## src/rtl/div_tx_pkg.sv

```systemverilog
// rtl/div_tx_pkg.sv - shared types, ASCII constants and hex helper for the divider result UART
package div_tx_pkg;

  typedef enum logic [1:0] {
    IDLE  = 2'd0,
    START = 2'd1,
    DATA  = 2'd2,
    STOP  = 2'd3
  } tx_state_t;

  localparam logic [7:0] ASCII_LF   = 8'h0A;
  localparam logic [7:0] ASCII_DASH = 8'h2D;

  // Uppercase hex digit: 0..9 -> '0'..'9', 10..15 -> 'A'..'F' ('A' - 10 = 0x37)
  function automatic logic [7:0] nibble_to_hex(input logic [3:0] n);
    if (n < 4'd10) return 8'h30 + {4'h0, n};
    else           return 8'h37 + {4'h0, n};
  endfunction

endpackage

```

## src/rtl/div_uart_byte_tx.sv

```systemverilog
// rtl/div_uart_byte_tx.sv - 8N1 serializer for one byte with back-to-back reload
module div_uart_byte_tx
  import div_tx_pkg::*;
#(
  parameter int CLKS_PER_BIT = 16
) (
  input  logic       clk,
  input  logic       rst_n,
  input  logic       ena,
  input  logic       load,
  input  logic [7:0] data,
  output logic       tx,
  output logic       byte_done
);

  localparam int BAUD_W = (CLKS_PER_BIT > 1) ? $clog2(CLKS_PER_BIT) : 1;
  localparam logic [BAUD_W-1:0] BAUD_LAST = BAUD_W'(CLKS_PER_BIT - 1);

  tx_state_t         state;
  logic [BAUD_W-1:0] baud_cnt;
  logic [2:0]        bit_cnt;
  logic [7:0]        shreg;
  logic              bit_end;

  assign bit_end = ena && (baud_cnt == BAUD_LAST);

  // Last enabled cycle of the stop bit; the parent may load the next byte in
  // this same cycle so frames run back-to-back with no idle gap.
  assign byte_done = bit_end && (state == STOP);

  // Frame sequencer: start bit, 8 data bits LSB first, stop bit; ena=0 freezes everything
  always_ff @(posedge clk or negedge rst_n) begin
    if (!rst_n) begin
      state    <= IDLE;
      baud_cnt <= '0;
      bit_cnt  <= 3'd0;
      shreg    <= 8'h00;
      tx       <= 1'b1;
    end else if (ena) begin
      if (load) begin
        state    <= START;
        baud_cnt <= '0;
        bit_cnt  <= 3'd0;
        shreg    <= data;
        tx       <= 1'b0;
      end else begin
        case (state)
          IDLE: begin
            tx <= 1'b1;
          end
          START: begin
            if (bit_end) begin
              baud_cnt <= '0;
              state    <= DATA;
              tx       <= shreg[0];
            end else begin
              baud_cnt <= baud_cnt + 1'b1;
            end
          end
          DATA: begin
            if (bit_end) begin
              baud_cnt <= '0;
              if (bit_cnt == 3'd7) begin
                state <= STOP;
                tx    <= 1'b1;
              end else begin
                bit_cnt <= bit_cnt + 3'd1;
                shreg   <= {1'b0, shreg[7:1]};
                tx      <= shreg[1];
              end
            end else begin
              baud_cnt <= baud_cnt + 1'b1;
            end
          end
          STOP: begin
            if (bit_end) begin
              baud_cnt <= '0;
              state    <= IDLE;
            end else begin
              baud_cnt <= baud_cnt + 1'b1;
            end
          end
          default: begin
            state <= IDLE;
            tx    <= 1'b1;
          end
        endcase
      end
    end
  end

endmodule

```

## src/rtl/div_result_uart_tx.sv

```systemverilog
// rtl/div_result_uart_tx.sv - sends a latched divider result as "QR\n" over UART 8N1
module div_result_uart_tx
  import div_tx_pkg::*;
#(
  parameter int CLKS_PER_BIT = 16
) (
  input  logic       clk,
  input  logic       rst_n,
  input  logic       ena,
  input  logic [7:0] result_in,
  input  logic       dz_in,
  input  logic       start,
  output logic       tx,
  output logic       busy,
  output logic       done
);

  logic       capture;
  logic       load;
  logic       byte_done;
  logic [1:0] byte_idx;
  logic [3:0] rem_q;
  logic       dz_q;
  logic [7:0] byte_data;

  assign capture = ena && !busy && start;
  assign load    = capture || (byte_done && (byte_idx != 2'd2));

  // Byte 0 is loaded on the capture edge itself, so it comes straight from the
  // live inputs; only the remainder and dz flag need holding for later bytes.
  always_comb begin
    byte_data = ASCII_LF;
    if (capture) begin
      byte_data = dz_in ? ASCII_DASH : nibble_to_hex(result_in[7:4]);
    end else if (byte_idx == 2'd0) begin
      byte_data = dz_q ? ASCII_DASH : nibble_to_hex(rem_q);
    end
  end

  // Capture, byte sequencing and busy/done generation
  always_ff @(posedge clk or negedge rst_n) begin
    if (!rst_n) begin
      busy     <= 1'b0;
      done     <= 1'b0;
      byte_idx <= 2'd0;
      rem_q    <= 4'h0;
      dz_q     <= 1'b0;
    end else begin
      // done is always a single-cycle pulse, even if ena drops right after it
      done <= 1'b0;
      if (capture) begin
        rem_q    <= result_in[3:0];
        dz_q     <= dz_in;
        busy     <= 1'b1;
        byte_idx <= 2'd0;
      end else if (byte_done) begin
        if (byte_idx == 2'd2) begin
          busy     <= 1'b0;
          done     <= 1'b1;
          byte_idx <= 2'd0;
        end else begin
          byte_idx <= byte_idx + 2'd1;
        end
      end
    end
  end

  div_uart_byte_tx #(
    .CLKS_PER_BIT(CLKS_PER_BIT)
  ) u_byte_tx (
    .clk       (clk),
    .rst_n     (rst_n),
    .ena       (ena),
    .load      (load),
    .data      (byte_data),
    .tx        (tx),
    .byte_done (byte_done)
  );

endmodule

```

## config.mk

```make
export PLATFORM = ihp-sg13g2
export DESIGN_NAME = div_result_uart_tx
export DESIGN_NICKNAME = d
export VERILOG_FILES = /design/src/rtl/div_tx_pkg.sv /design/src/rtl/div_uart_byte_tx.sv /design/src/rtl/div_result_uart_tx.sv
export SDC_FILE = /design/constraint.sdc
export NUM_CORES = 1
export LEC_CHECK = 0
export BUFFER_PORTS_ARGS = -buffer_cell sg13g2_buf_2
export CELL_PAD_IN_SITES_DETAIL_PLACEMENT = 0
export CELL_PAD_IN_SITES_GLOBAL_PLACEMENT = 1
export CORE_MARGIN = 18
export CORE_UTILIZATION = 45
export DETAILED_ROUTE_END_ITERATION = 8
export GPL_TIMING_DRIVEN = 0
export PLACE_DENSITY = 0.75
export SYNTH_ARGS = -nofsm -noshare
export SYNTH_HDL_FRONTEND = slang
export SYNTH_SLANG_ARGS = --single-unit
```

## constraint.sdc

```tcl
create_clock -name clk -period 1.9 [get_ports clk]
set_clock_uncertainty 0.1 [all_clocks]
set_input_delay 0.285 -clock clk [delete_from_list [all_inputs] [get_ports clk]]
set_output_delay 0.285 -clock clk [all_outputs]
set_load 0.02 [all_outputs]
```

==> impl_metrics.toml <==
[clocking]
htreeDepth = 2
cts_setup_buffers = 0
clkLatencyLatePin_ns = 0.19
cts.path.max_buffers = 2
cts_resized = 0
path_clk_slew_ns = 0.05
cts_tree = "done"
clock-sinks = 26
clockRootBuffer = "buf_4"
numCtsBuffers = 5
cts_hold_buf = 0

[placed_design]
gp_congestion = 0.522
dpl_worst_slack_ns = 0.183
hpwl_um = 3780
io_buffers = 15

[logic_synthesis]
netlist_instances = 169
syn_area_per_cell_sq_um = 15.8
yosysTopAreaCellShare_pct = 47.8
muxShareOfSynthArea_pct = 3.40
synth_top_cell_by_area = "dfrbpq_1"
synth_ff_type = "dfrbpq_1"
ys.warnings.count = 1
synth_comb_area_leader = "simple AND/OR/NAND/NOR gates"
yosysUniqueCellTypes = 28
synthTopCellsByArea = "dfrbpq_1, o21ai_1, nor2_1"
synth-compound-area-share_pct = 16.7
synth_seq_cells = 26
synth_xor_area_share_pct = 4.90
yosysSeqAreaShare_pct = 47.8
synthSimpleGateAreaFrac_pct = 23.1
synth_area_sq_mm = 0.00267
syn-num-nets = 182

[floorplanning]
coreArea_sq_mm = 0.00577
initial_core_util_pct = 46.2
die_w_um = 113
tap_cells = 0
die_y_um = 113
row_count = 20
io_pins = 16
die-area_sq_mm = 0.0128

[setup_path]
critPathCaptureType = "flop"
cp_top_family = "simple AND/OR/NAND/NOR gates"
required_ns = 1.86
crit_top_cell = "o21ai_1"
path_cells = "and4_2 -> nand4_1 -> nand2_2 -> buf_8 -> buf_1 -> o21ai_1 -> o21ai_1"
crit_type = "reg2reg"
cp_max_fo = 8
ff2ff_setup_slack_ns = 0.29
cp_num_buf_inv = 2
arrival_ns = 1.57
cp-start-kind = "flop"
slowest_stage = "and4_2"
slowest_delay_ns = 0.25

[route]
dr_total_vias = 1270
dr_wl_metal3_um = 1910
drc_errors = 0
metal2Wirelength_um = 2710
topRoutingLayerUsed = "Metal4"
drtIter0Drc = 68
wire_per_inst_um = 23.5
metal4_length_um = 107
vias_per_cell = 6.32
first_pass_iters = 4
ant_nets = 0
postRouteWirelength_um = 4730

[power_and_ir_drop]
p_total_mw = 1.66
powerDensity_mw_per_mm2 = 560
vdd_drop_max_mv = 3.86
total_leakage_power_nw = 185

[sta]
period_needed_ns = 1.61
slew_violations = 0
setup_tns_ns = 0
hold_ws_ns = 0.149
fmax_mhz = 622
rsz0062_at_grt = "no"
tightest_slew_ns = 0.259
hold_viol = 0
final.period_utilization_pct = 84.6
slew_headroom_pct = 89.7
fin_ws_ns = 0.292
setup_viol_count_final = 0
drv_fanout = 0

[global_routing]
track_usage_pct = 5.73
grt_pass1_vias = 1316
antenna_found_initial = 0
grt_max_degree = 9
grt_pass1_wl_um = 8040
grt_remaining_overflow = 0

[job]
maxCapViolCount = 0

[finish]
multi_input_area_sq_mm = 0.00128
fin_util_pct = 51.3
nFillCells = 357
antenna_cells = 0
layout-drive-gt1-share_pct = 12.4
regArea_sq_mm = 0.00127
syn_to_final_growth_pct = 11.0
nNetsFinal = 214

[worst_hold_path]
hold_path.class = "in2reg"

[run_status]
status = "finished clean"
[layer usage]
layer / GRT usage (%) / up-vias
Metal3: 8.37 / 23
Metal1: - / 677
Metal4: 0 / 0
Metal5: 0 / -
Metal2: 15.4 / 570
[where the power goes]
group	total, mW	internal (mW)	switching, mW
Combinational	0.357	0.172	0.185
Sequential	1.08	0.979	0.104
Clock	0.215	0.100	0.115
[metrics by stage]
stage / instances / area (sq um)
after CTS: 201 / 2960
after global placement: 184 / 2800
final: 201 / 2960
after global routing: 201 / 2960
after floorplan: 169 / 2670
after detailed placement: 194 / 2870
[Yosys cell counts, types with 3 or more instances]
library cell,number
nand2_1,12
nor4_1,4
inv_1,9
a21o_1,5
xnor2_1,6
xor2_1,3
a22oi_1,4
a21oi_1,7
nor2_1,15
and2_1,5
o21ai_1,27
nand3_1,8
dfrbpq_1,26
nor3_1,8
nand2b_1,4
mux2_1,5
nor2b_1,5
or2_1,3
[state kept, by name (all words and copies together) (netlist names)]
name and count:
byte_idx 2, rem_q 4, dz_q 1, u_byte_tx.baud_cnt 4, u_byte_tx.shreg 7, busy 1
u_byte_tx.bit_cnt 3, done 1, u_byte_tx.tx 1, u_byte_tx.state 2
[cell type report]
cell class / instances / area share [%]
Sequential cell: 26 / 43.1
Timing Repair Buffer: 25 / 7.06
Buffer: 5 / 2.09
Multi-Input combinational cell: 129 / 43.3
Clock inverter: 2 / 0.368
Clock buffer: 5 / 2.45
Inverter: 9 / 1.66
[cells in the final DEF (no fill, tap or decap), types with 3 or more instances in the layout]
cell type,count
nor2_1,15
nand3_1,8
mux2_1,5
buf_1,12
or2_1,3
a22oi_1,4
a21o_1,5
a21oi_1,7
nand2_1,12
nand2b_1,4
nor3_1,8
inv_1,11
dfrbpq_1,26
and2_1,5
nor4_1,4
nor2b_1,5
xnor2_1,6
xor2_1,3
o21ai_1,27
buf_2,16
buf_4,6
[path summary, 6_finish.rpt]
| kind | start | end | cells after the start |
|---|---|---|---|
| max in group asynchronous | rst_n | u_byte_tx.baud_cnt[0]$_DFFE_PN0P_ | 3 |
| hold reg to reg | u_byte_tx.shreg[2]$_DFFE_PN0P_ | u_byte_tx.shreg[2]$_DFFE_PN0P_ | 2 |
| min in group asynchronous | rst_n | u_byte_tx.shreg[4]$_DFFE_PN0P_ | 3 |
| hold / removal | result_in[3] | rem_q[3]$_DFFE_PN0P_ | 3 |
| setup reg to reg | u_byte_tx.baud_cnt[1]$_DFFE_PN0P_ | u_byte_tx.shreg[4]$_DFFE_PN0P_ | 7 |
| setup / recovery | u_byte_tx.baud_cnt[1]$_DFFE_PN0P_ | u_byte_tx.shreg[4]$_DFFE_PN0P_ | 7 |
[worst reg2reg max path: stages, from the launching register on]
cell	delay [ns]
dfrbpq_1	0.24
and4_2	0.25
nand4_1	0.25
nand2_2	0.15
buf_8	0.11
buf_1	0.17
o21ai_1	0.10
o21ai_1	0.10
[logic make-up (layout without fill, tap and decap cells)]
group | count (synthesis) | after routing
XOR/XNOR | 9 | 9
multiplexers | 5 | 5
AO/OA/AOI/OAI | 45 | 45
buffers and inverters | 14 | 46
AND/OR/NAND/NOR | 70 | 70
flip-flops | 26 | 26
Power figures use the tool's default switching activity.
